$ cat src/rtl/mem_access_stage.sv
// Memory stage of the 5-stage RV32I pipeline: data-memory req/ack access, store lane
// formatting, load extraction, and the MEM/WB pipeline register.
module mem_access_stage #(
    parameter int DATA_WIDTH = 32
) (
    input  logic                  clk,
    input  logic                  rst,
    input  logic                  regWrite_m,
    input  logic [1:0]            resultSrc_m,
    input  logic                  memWrite_m,
    input  logic                  MemRead_m,
    input  logic [2:0]            MemCtrl_m,
    input  logic [DATA_WIDTH-1:0] aluResult_m,
    input  logic [DATA_WIDTH-1:0] writeData_m,
    input  logic [4:0]            destinationReg_m,
    input  logic [DATA_WIDTH-1:0] pcPlus4_m,
    output logic                  dmem_req,
    output logic                  dmem_we,
    output logic [DATA_WIDTH-1:0] dmem_addr,
    output logic [3:0]            dmem_be,
    output logic [DATA_WIDTH-1:0] dmem_wdata,
    input  logic [DATA_WIDTH-1:0] dmem_rdata,
    input  logic                  dmem_ack,
    output logic                  stall_m,
    output logic                  regWrite_w,
    output logic [1:0]            resultSrc_w,
    output logic [DATA_WIDTH-1:0] aluResult_w,
    output logic [DATA_WIDTH-1:0] readData_w,
    output logic [4:0]            destinationReg_w,
    output logic [DATA_WIDTH-1:0] pcPlus4_w,
    output logic                  misalign_w
);

    // state  | meaning
    // S_IDLE | no access outstanding; a good access issues dmem_req this cycle
    // S_WAIT | access issued, waiting for dmem_ack with upstream stalled
    typedef enum logic {S_IDLE, S_WAIT} state_t;

    state_t state_q, state_d;

    logic                  access, bad, good, is_load;
    logic [1:0]            off;
    logic [DATA_WIDTH-1:0] sh, load_data;

    logic                  regWrite_q, regWrite_d;
    logic [1:0]            resultSrc_q, resultSrc_d;
    logic [DATA_WIDTH-1:0] aluResult_q, aluResult_d;
    logic [DATA_WIDTH-1:0] readData_q, readData_d;
    logic [4:0]            destReg_q, destReg_d;
    logic [DATA_WIDTH-1:0] pcPlus4_q, pcPlus4_d;
    logic                  misalign_q, misalign_d;

    assign access  = MemRead_m | memWrite_m;
    assign off     = aluResult_m[1:0];
    assign is_load = MemRead_m & ~memWrite_m;

    always_comb begin
        bad = 1'b0;
        if (access) begin
            case (MemCtrl_m)
                3'b000, 3'b100: bad = 1'b0;
                3'b001, 3'b101: bad = off[0];
                3'b010:         bad = (off != 2'b00);
                default:        bad = 1'b1;
            endcase
        end
    end

    assign good = access & ~bad;

    // Upstream is frozen while in S_WAIT, so the address/data derived from *_m stay stable.
    assign dmem_req  = ~rst & (good | (state_q == S_WAIT));
    assign stall_m   = dmem_req & ~dmem_ack;
    assign dmem_we   = good & memWrite_m;
    assign dmem_addr = {aluResult_m[DATA_WIDTH-1:2], 2'b00};

    always_comb begin
        dmem_be    = 4'b0000;
        dmem_wdata = writeData_m;
        case (MemCtrl_m[1:0])
            2'b00: begin
                dmem_wdata = {4{writeData_m[7:0]}};
                dmem_be    = 4'b0001 << off;
            end
            2'b01: begin
                dmem_wdata = {2{writeData_m[15:0]}};
                dmem_be    = 4'b0011 << off;
            end
            default: dmem_be = 4'b1111;
        endcase
        if (!dmem_we) dmem_be = 4'b0000;
    end

    assign sh = dmem_rdata >> {off, 3'b000};

    always_comb begin
        case (MemCtrl_m)
            3'b000:  load_data = {{24{sh[7]}}, sh[7:0]};
            3'b100:  load_data = {24'h0, sh[7:0]};
            3'b001:  load_data = {{16{sh[15]}}, sh[15:0]};
            3'b101:  load_data = {16'h0, sh[15:0]};
            default: load_data = dmem_rdata;
        endcase
    end

    always_comb begin
        state_d     = (dmem_req && !dmem_ack) ? S_WAIT : S_IDLE;
        regWrite_d  = 1'b0;
        misalign_d  = 1'b0;
        resultSrc_d = resultSrc_q;
        aluResult_d = aluResult_q;
        readData_d  = readData_q;
        destReg_d   = destReg_q;
        pcPlus4_d   = pcPlus4_q;
        if (!stall_m) begin
            regWrite_d  = regWrite_m & ~bad;
            misalign_d  = bad;
            resultSrc_d = resultSrc_m;
            aluResult_d = aluResult_m;
            readData_d  = (good && is_load) ? load_data : '0;
            destReg_d   = destinationReg_m;
            pcPlus4_d   = pcPlus4_m;
        end
    end

    always_ff @(posedge clk) begin
        if (rst) begin
            state_q     <= S_IDLE;
            regWrite_q  <= 1'b0;
            resultSrc_q <= '0;
            aluResult_q <= '0;
            readData_q  <= '0;
            destReg_q   <= '0;
            pcPlus4_q   <= '0;
            misalign_q  <= 1'b0;
        end else begin
            state_q     <= state_d;
            regWrite_q  <= regWrite_d;
            resultSrc_q <= resultSrc_d;
            aluResult_q <= aluResult_d;
            readData_q  <= readData_d;
            destReg_q   <= destReg_d;
            pcPlus4_q   <= pcPlus4_d;
            misalign_q  <= misalign_d;
        end
    end

    assign regWrite_w       = regWrite_q;
    assign resultSrc_w      = resultSrc_q;
    assign aluResult_w      = aluResult_q;
    assign readData_w       = readData_q;
    assign destinationReg_w = destReg_q;
    assign pcPlus4_w        = pcPlus4_q;
    assign misalign_w       = misalign_q;

endmodule
$ cat config.mk
export PLATFORM = asap7
export DESIGN_NAME = mem_access_stage
export DESIGN_NICKNAME = d
export VERILOG_FILES = /design/src/rtl/mem_access_stage.sv
export SDC_FILE = /design/constraint.sdc
export NUM_CORES = 1
export LEC_CHECK = 0
export BUFFER_PORTS_ARGS = -buffer_cell BUFx2_ASAP7_75t_R
export CAP_MARGIN = 40
export CORE_UTILIZATION = 33
export CORNER = WC
export CTS_BUF_LIST = BUFx2_ASAP7_75t_R BUFx4_ASAP7_75t_R BUFx8_ASAP7_75t_R
export DETAILED_ROUTE_END_ITERATION = 6
export PLACE_DENSITY = 0.73
export SLEW_MARGIN = 20
export SYNTH_ARGS = -nofsm -noshare
export SYNTH_HDL_FRONTEND = slang
export SYNTH_SLANG_ARGS = --single-unit
$ cat constraint.sdc
# times in ps, capacitances in fF
create_clock -name clk -period 370 [get_ports clk]
set_input_delay 18.5 -clock clk [delete_from_list [all_inputs] [get_ports clk]]
set_output_delay 18.5 -clock clk [all_outputs]
set_load 5 [all_outputs]
==> out/metrics.cfg, run 1 <==
[floorplanning]
num_rows = 58
design.portCount = 320
die_w_um = 17.9
fp.dieArea_um2 = 319
core_um2 = 248
start_util_pct = 33.5
die_height_um = 17.9

[global_route]
grt_pass1_wl_um = 4090
use_m2_pct = 21.4
grt_use_total_pct = 10.0
m4_usage_pct = 6.29
grt_overflow = 0
grt_pass1_vias = 7654
grt-busiest-layer = M2
grtUsagem3_pct = 19.3
grt_max_degree = 73

[timing]
max_slew_margin_pct = 49.1
finalSetupViolCount = 0
fin_worst_skew_ps = 8.03
final.min_clock_period_ps = 367
finalCritPeriodShare_pct = 99.3
hold_viol_final = 0
whs_ps = 9.29
rsz0062_at_grt = yes
worst_pin_slew_ps = 163
finalSetupTns_ps = 0
fmax_mhz = 2720
drv_slew = 0

[logic_synthesis]
synth_ff_type = DFFHQNx1
synth_top_cell_by_area = DFFHQNx1
syn_area_um2 = 83.0
synth_most_common_cell = INVx1
syn_area_per_cell_um2 = 0.113
synth_cell_types = 32
ys_seq_area_share_pct = 37.3
ys_top_cells_by_area = DFFHQNx1 (37%), AO21x1 (11%), BUFx2 (10%)
synth_top_area_share_pct = 37.3
yosys_warnings = 1
synth-async-reset-ratio_pct = 0
ys_ff_latch = 106
ys_top_cells_by_count = INVx1 (116), BUFx2 (115), DFFHQNx1 (106)
netlist_instances = 734

[clock_tree]
cts_tree = built
cts_buffer_depth = 2
clkTransAtPathRegs_ps = 54
cts_root_buffer = BUFx4
cts.htree.levels = 3
cts_buffers = 9
clkSinkCount = 106
clkLatencyLatePin_ps = 100

[worst_setup_path]
crit_required_ps = 448
endpoint_kind = flop
crit_type = reg -> reg
r2r-start = state_q
ff2ff_path_depth = 7
cp_max_fo = 10
cp-start-kind = flop
rrSetupSlack_ps = 3
cp_data_arrival_time_ps = 445
r2r_end = aluResult_w[1]

[finish]
fillers = 1225
drive_gt1_share_pct = 59.3
antenna_cells = 0
syn2layout_area_growth_pct = 43.5
fin_nets = 1279

[power_and_ir_drop]
ir_drop_mv = 2.93
p_leak_nw = 1530
power.total_w = 0.000666
power_density_mw_per_mm2 = 5590

[route]
via_per_inst = 6.58
firstDrtPassIters = 4
drtAntennaViolNets = 0
vias = 8266
wl_per_cell_um = 2.21
drt-total-wl_um = 2780
drcViolationCount = 0
drt_iter0_markers = 150

[min_path]
min_to = pcPlus4_w[28]
hold_start = pcPlus4_m[28]
holdCritPathClass = in -> reg
whs_path_depth = 5

[placement]
finalWeightedCongestion = 0.591
dp_hpwl_um = 1980
port_buffers = 317

[status]
status = finished clean

[flow_run]
drv_cap = 0

## kinds of logic after synthesis
family | after synthesis | synth area share (%)
buffers and inverters | 252 | 18.5
flip-flops | 106 | 37.3
AND/OR/NAND/NOR | 184 | 19.6
AO/OA/AOI/OAI | 191 | 24.5
other | 1 | 0.0527
## layout make-up
| type | instances | area (um^2) | area share (%) |
|---|---|---|---|
| tie | 2 | 0.0875 | 0.0735 |
| clock inverter | 6 | 1.30 | 1.09 |
| multi-input combinational | 375 | 36.7 | 30.8 |
| sequential | 106 | 30.9 | 26.0 |
| inverter | 118 | 5.26 | 4.42 |
| clock buffer | 10 | 0.991 | 0.833 |
| tap | 116 | 3.38 | 2.84 |
| timing repair inverter | 2 | 0.175 | 0.147 |
| timing repair buffer | 521 | 40.3 | 33.8 |
## metrics by stage
step	utilization [%]	std cells	setup WS, ps	area [um^2]
after floorplan	-	735	0.00477	83.0
final	48.1	1256	2.75	119
after global routing	48.1	1256	-5.22	119
after CTS	47.3	1246	-10.5	117
after detailed placement	41.6	1072	-20.3	103
after global placement	41.6	1072	-20.0	103
## registers in the layout (all words and copies together), names as in the netlist
register          flops
readData_w           32
misalign_w            1
resultSrc_w           2
destinationReg_w      5
pcPlus4_w            32
state_q               1
aluResult_w          32
regWrite_w            1
## cells in the final DEF (no fill, tap or decap), drive strengths merged, types with 3 or more instances in the layout
cell and n:
OAI22 3, AO32 30, AO222 5, OR2 20, CKINVDC 3, NOR2 7, OR3 18, OA22 14
NAND2 4, OA21 9, BUF 531, AO21 104, AND3 63, OA211 17, DFFHQN 106, INV 123
OR4 3, AND2 65
## timing repair
item	in CTS	in global routing
hold buffers	154	3
setup buffers	3	3
setup endpoints to repair	9	61
gates cloned	1	4
hold endpoints to repair	87	3
pin swaps	1	1
gates resized for setup	11	21
## worst max-delay path by stage
stage | cells after the start | end | from | slack (ps)
after CTS | 7 | aluResult_w[1] | state_q | -11
after global placement | 7 | stall_m | aluResult_m[1] | -20
after global routing | 5 | stall_m | state_q | -5
after detailed placement | 7 | stall_m | aluResult_m[1] | -20
final | 7 | aluResult_w[1] | state_q | 3
after floorplan | 9 | aluResult_w[10] | aluResult_m[1] | 0.005
## report_power, final
part / total (W) / switching [W] / leakage (nW) / internal [W]
logic: 0.000233 / 0.000123 / 1210 / 0.000109
registers: 0.000286 / 0.00000412 / 293 / 0.000281
clock network: 0.000148 / 0.000101 / 28.2 / 0.0000472
total: 0.000666 / 0.000227 / 1530 / 0.000437
## worst max-delay path, cell delays in order, from the launching register on
cell	delay, ps
DFFHQNx1	92
OR3x1	49
OA21x2	37
BUFx3	39
BUFx12f	32
BUFx12f	31
NAND2x1	18
OA211x2	41
## per-layer routing
metal | wire, um | vias up | part of all wire, %
M4 | 451 | 119 | 16
M2 | 956 | 4275 | 34
M3 | 1280 | 717 | 46
M5 | 89 | 0 | 3.2
M6 | 0 | 0 | 0
M7 | 0 | - | 0
M1 | - | 3155 | -
Note: power is estimated with default switching activity, not from simulation.
==> run 2, diff against run 1 <==
--- a/config.mk
+++ b/config.mk
@@ -11,6 +11,7 @@
 export CORNER = WC
 export CTS_BUF_LIST = BUFx2_ASAP7_75t_R BUFx4_ASAP7_75t_R BUFx8_ASAP7_75t_R
 export DETAILED_ROUTE_END_ITERATION = 6
+export HOLD_SLACK_MARGIN = 15.0
 export PLACE_DENSITY = 0.73
 export SLEW_MARGIN = 20
 export SYNTH_ARGS = -nofsm -noshare
==> run 2 against run 1 <==
  * Total power increased by 2.6%
  * Clock-buffer cell count unchanged
  * Clock power about the same
  * Flip-flop and latch count unchanged
  * First-iteration DRC count increased by 25%
  * Core utilization increased by 2.7 points
  * Via count increased by 5.9%
  * Wire length increased by 7.6%
  * Die area unchanged
  * Largest cell class unchanged
  * Largest power group unchanged
==> out/metrics.cfg, run 2 (synthesized netlist as in run 1, its figures left out) <==
[clock_tree]
cts_buffers = 9
cts_root_buffer = BUFx4
clkTransAtPathRegs_ps = 50
cts.htree.levels = 3
cts_buffer_depth = 2
clkLatencyLatePin_ps = 100
clkSinkCount = 106
cts_tree = built

[finish]
layout_common_cells = BUFx2 (583), INVx1 (115), DFFHQNx1 (106), AO21x1 (104), AND2x2 (65)
final_common_cell = BUFx2
antenna_cells = 0
drive_gt1_share_pct = 62.3
fin_nets = 1369
final_util_pct = 50.8
syn2layout_area_growth_pct = 51.7

[floorplanning]
core_um2 = 248
fp.dieArea_um2 = 319
num_rows = 58
start_util_pct = 33.5
design.portCount = 320
die_w_um = 17.9
die_height_um = 17.9

[flow_run]
drv_cap = 0

[worst_setup_path]
cp_max_fo = 6
critPathCapture = stall_m
ff2ff_path_depth = 7
cp_data_arrival_time_ps = 348
r2r_end = aluResult_w[1]
cp-start-kind = flop
crit_required_ps = 352
r2r-start = state_q
endpoint_kind = primary output
rrSetupSlack_ps = 4
crit_type = reg -> out
startpoint = state_q

[power_and_ir_drop]
power_density_mw_per_mm2 = 5430
power.total_w = 0.000683
ir_drop_mv = 2.69
p_leak_nw = 1630

[global_route]
grt_use_total_pct = 10.6
grt_overflow = 0
grt_pass1_wl_um = 4310
grt_max_degree = 73
grt_pass1_vias = 8013

[status]
status = finished clean

[route]
drcViolationCount = 0
firstDrtPassIters = 4
dr_wl_m4_um = 482
vias = 8752
drt-total-wl_um = 2990
via_per_inst = 6.50
wl_m3_um = 1440
drt_iter0_markers = 188
route.layer.m2.wl_um = 972
wl_per_cell_um = 2.22
drtAntennaViolNets = 0

[timing]
hold_viol_final = 0
worst_pin_slew_ps = 159
whs_ps = 20.2
finalSetupViolCount = 0
finalCritPeriodShare_pct = 99.0
max_slew_margin_pct = 50.3
final.min_clock_period_ps = 366
rsz0062_at_grt = yes
drv_slew = 0
fmax_mhz = 2730
fin_worst_skew_ps = 7.85

[placement]
finalWeightedCongestion = 0.591
dp_hpwl_um = 1980
port_buffers = 317

[min_path]
holdCritPathClass = in -> reg

==> run 2: worst min-delay path by stage <==
stage	start	endpoint	slack (ps)	cells past startpoint
final	dmem_rdata[25]	readData_w[25]	20	4
after global routing	dmem_rdata[25]	readData_w[25]	15	4
after CTS	rst	misalign_w	7	5
after detailed placement	regWrite_m	regWrite_w	73	3
after global placement	regWrite_m	regWrite_w	72	3
after floorplan	rst	misalign_w	29	2
==> run 2: worst max-delay path: stages, from the launching register on <==
cell and delay (ps):
DFFHQNx1 92, OR3x1 49, OA21x2 38, INVx6 17, BUFx12f 25, BUFx12f 24
==> run 2: power breakdown <==
| part | internal (W) | switching (W) | leakage [nW] |
|---|---|---|---|
| clock | 0.0000473 | 0.000102 | 28.2 |
| combinational | 0.000119 | 0.000128 | 1310 |
| sequential | 0.000281 | 0.00000437 | 293 |
==> run 2: cell type report <==
class                           instances  area [um^2]
Fill cell                            1173          122
Timing Repair Buffer                  611         47.1
Multi-Input combinational cell        375         36.7
Sequential cell                       106         30.9
Inverter                              118         5.26
Tap cell                              116         3.38
Clock inverter                          6         1.30
Clock buffer                           10        0.991
Timing Repair inverter                  2        0.190
Tie cell                                2       0.0875
==> run 2: what timing repair did <==
item,in CTS,in global routing
setup endpoints to repair,9,61
setup buffers,3,3
resized for setup,11,25
hold endpoints to repair,90,33
gates cloned,1,4
pin swaps,1,1
hold buffers,219,28
==> run 2: routing by layer <==
| metal | share of wire [%] | GRT usage [%] | vias to the layer above |
|---|---|---|---|
| M7 | 0 | 0 | - |
| M1 | - | - | 3335 |
| M2 | 33 | 21.8 | 4481 |
| M5 | 3.0 | 1.98 | 0 |
| M4 | 16 | 6.70 | 123 |
| M3 | 48 | 21.3 | 813 |
| M6 | 0 | 0 | 0 |
==> run 2: per-stage QoR <==
step	setup TNS [ps]	setup WS, ps	cells	cell area [um^2]
floorplan	0	0.00477	735	83.0
global placement	-992	-20.0	1072	103
detailed placement	-1138	-20.3	1072	103
CTS	-82.7	-10.5	1311	122
global route	-9.36	-7.74	1346	126
finish	0	3.65	1346	126
==> run 3, diff against run 2 <==
--- a/config.mk
+++ b/config.mk
@@ -7,12 +7,13 @@
 export LEC_CHECK = 0
 export BUFFER_PORTS_ARGS = -buffer_cell BUFx2_ASAP7_75t_R
 export CAP_MARGIN = 40
-export CORE_UTILIZATION = 33
+export CORE_MARGIN = 2
+export CORE_UTILIZATION = 44
 export CORNER = WC
 export CTS_BUF_LIST = BUFx2_ASAP7_75t_R BUFx4_ASAP7_75t_R BUFx8_ASAP7_75t_R
 export DETAILED_ROUTE_END_ITERATION = 6
 export HOLD_SLACK_MARGIN = 15.0
-export PLACE_DENSITY = 0.73
+export PLACE_DENSITY = 0.89
 export SLEW_MARGIN = 20
 export SYNTH_ARGS = -nofsm -noshare
 export SYNTH_HDL_FRONTEND = slang
==> run 3 against run 2 <==
  * Sequential power about the same
  * Die area decreased by 1.4%
  * Clock-buffer cell count decreased by 1
  * Core utilization increased by 16 points
  * Highest routed layer is now M7
  * Sequential share of layout area increased by 0.55 points
  * Setup slack got worse by 0.25 ps
  * Global-route usage increased by 1.2 points
  * Clock power about the same
  * Via count increased by 3.4%
  * Largest power group unchanged
==> out/metrics.cfg, run 3 (synthesized netlist as in run 1, its figures left out) <==
[global_route]
grt_pass1_vias = 8103
grt_pass1_wl_um = 4730
grt_overflow = 0
grt_use_total_pct = 11.8
grt_max_degree = 52

[finish]
fillers = 748
drive_gt1_share_pct = 61.9
multiInputGateArea_um2 = 36.6
seq_area_um2 = 30.9
final_util_pct = 66.8
fin_cells = 1321
antenna_cells = 0
layout_common_cells = BUFx2 (577), INVx1 (115), DFFHQNx1 (106), AO21x1 (104), AND2x2 (65)
syn2layout_area_growth_pct = 48.4
fin_nets = 1360
final_common_cell = BUFx2

[route]
via_per_inst = 6.85
drcViolationCount = 0
vias = 9047
wl_per_cell_um = 2.51
drt-total-wl_um = 3320
firstDrtPassIters = 5
drtAntennaViolNets = 0
drt_iter0_markers = 185

[timing]
rsz0062_at_grt = yes
worst_pin_slew_ps = 180
fin_worst_skew_ps = 6.73
max_slew_margin_pct = 43.6
final.min_clock_period_ps = 367
finalCritPeriodShare_pct = 99.1
finalSetupViolCount = 0
fmax_mhz = 2730
hold_viol_final = 0
drv_slew = 0
fin_ws_ps = 3.41

[floorplanning]
fp.dieArea_um2 = 314
die_height_um = 17.7
core_um2 = 184
start_util_pct = 45.0
design.portCount = 320
die_w_um = 17.7
num_rows = 50

[placement]
dp_hpwl_um = 2200
placed_cells = 1062
port_buffers = 317
finalWeightedCongestion = 0.605
pre_cts_slack_ps = -8.14

[worst_setup_path]
ff2ff_path_depth = 7
crit_required_ps = 352
crit_type = reg -> out
endpoint_kind = primary output
r2r_end = pcPlus4_w[6]
cp_data_arrival_time_ps = 348
cp_max_fo = 7
r2r-start = state_q
rrSetupSlack_ps = 6
cp-start-kind = flop

[min_path]
whs_path_depth = 4
hold_start = dmem_rdata[31]
holdCritPathClass = in -> reg
min_to = readData_w[31]

[clock_tree]
cts_buffer_depth = 2
cts.htree.levels = 3
cts_tree = built
cts_buffers = 9
clkSinkCount = 106
clkTransAtPathRegs_ps = 51
clkLatencyLatePin_ps = 100
cts_root_buffer = BUFx4

[power_and_ir_drop]
ir_drop_mv = 2.01
power_density_mw_per_mm2 = 5520
p_leak_nw = 1580

[flow_run]
drv_cap = 0

[status]
status = finished clean

run 3: worst max path at each step:
stage,from,end,slack [ps],cells past startpoint
floorplan,aluResult_m[1],aluResult_w[10],0.005,9
global placement,MemCtrl_m[0],pcPlus4_w[26],-3,7
detailed placement,aluResult_m[0],readData_w[3],-8,8
CTS,state_q,stall_m,-5,5
global route,state_q,stall_m,-10,5
finish,state_q,stall_m,3,5
run 3: routing by layer:
layer  part of all wire, %  up-vias  global-route usage (%)  wire (um)
M1                       -     3317                       -          -
M2                      30     4494                    23.1        988
M3                      45     1059                    22.9       1500
M4                      20      171                    7.90        661
M5                     4.9        4                    3.73        162
M6                   0.030        2                       0          1
M7                    0.12        -                       0          4
run 3: report_power, final:
group | switching, W | internal, W
Combinational | 0.000130 | 0.000116
Clock | 0.000101 | 0.0000451
Sequential | 0.00000518 | 0.000281
Total | 0.000236 | 0.000442
run 3: cell type report:
type / count / area share (%)
well taps: 100 / 2.37
multi-input cells: 375 / 29.7
clock buffers: 9 / 0.746
flip-flops and latches: 106 / 25.1
clock inverters: 7 / 0.900
tie cells: 2 / 0.0710
repair buffers: 604 / 36.8
inverters: 118 / 4.25
run 3: critical path: stages (launching register included):
cell,delay (ps)
DFFHQNx1,91
OR3x1,49
OA21x2,36
INVx4,17
BUFx12f,27
BUFx12f,25
run 3: per-stage QoR:
stage	hold slack (ps)	cell area, um^2	power, W	TNS, ps
after global placement	67.6	103	0.000499	-37.7
final	18.2	123	0.000680	0
after detailed placement	67.8	103	0.000501	-219
after floorplan	28.6	83.0	0.000442	0
after global routing	14.4	123	0.000695	-38.4
after CTS	7.17	121	0.000667	-4.80
run 3: repair_timing:
action | CTS | global route
resized for setup | 6 | 6
pin swaps | 0 | 1
hold buffers | 217 | 20
setup buffers | 4 | 2
setup endpoints to repair | 1 | 17
gates cloned | 1 | 0
hold endpoints to repair | 94 | 21
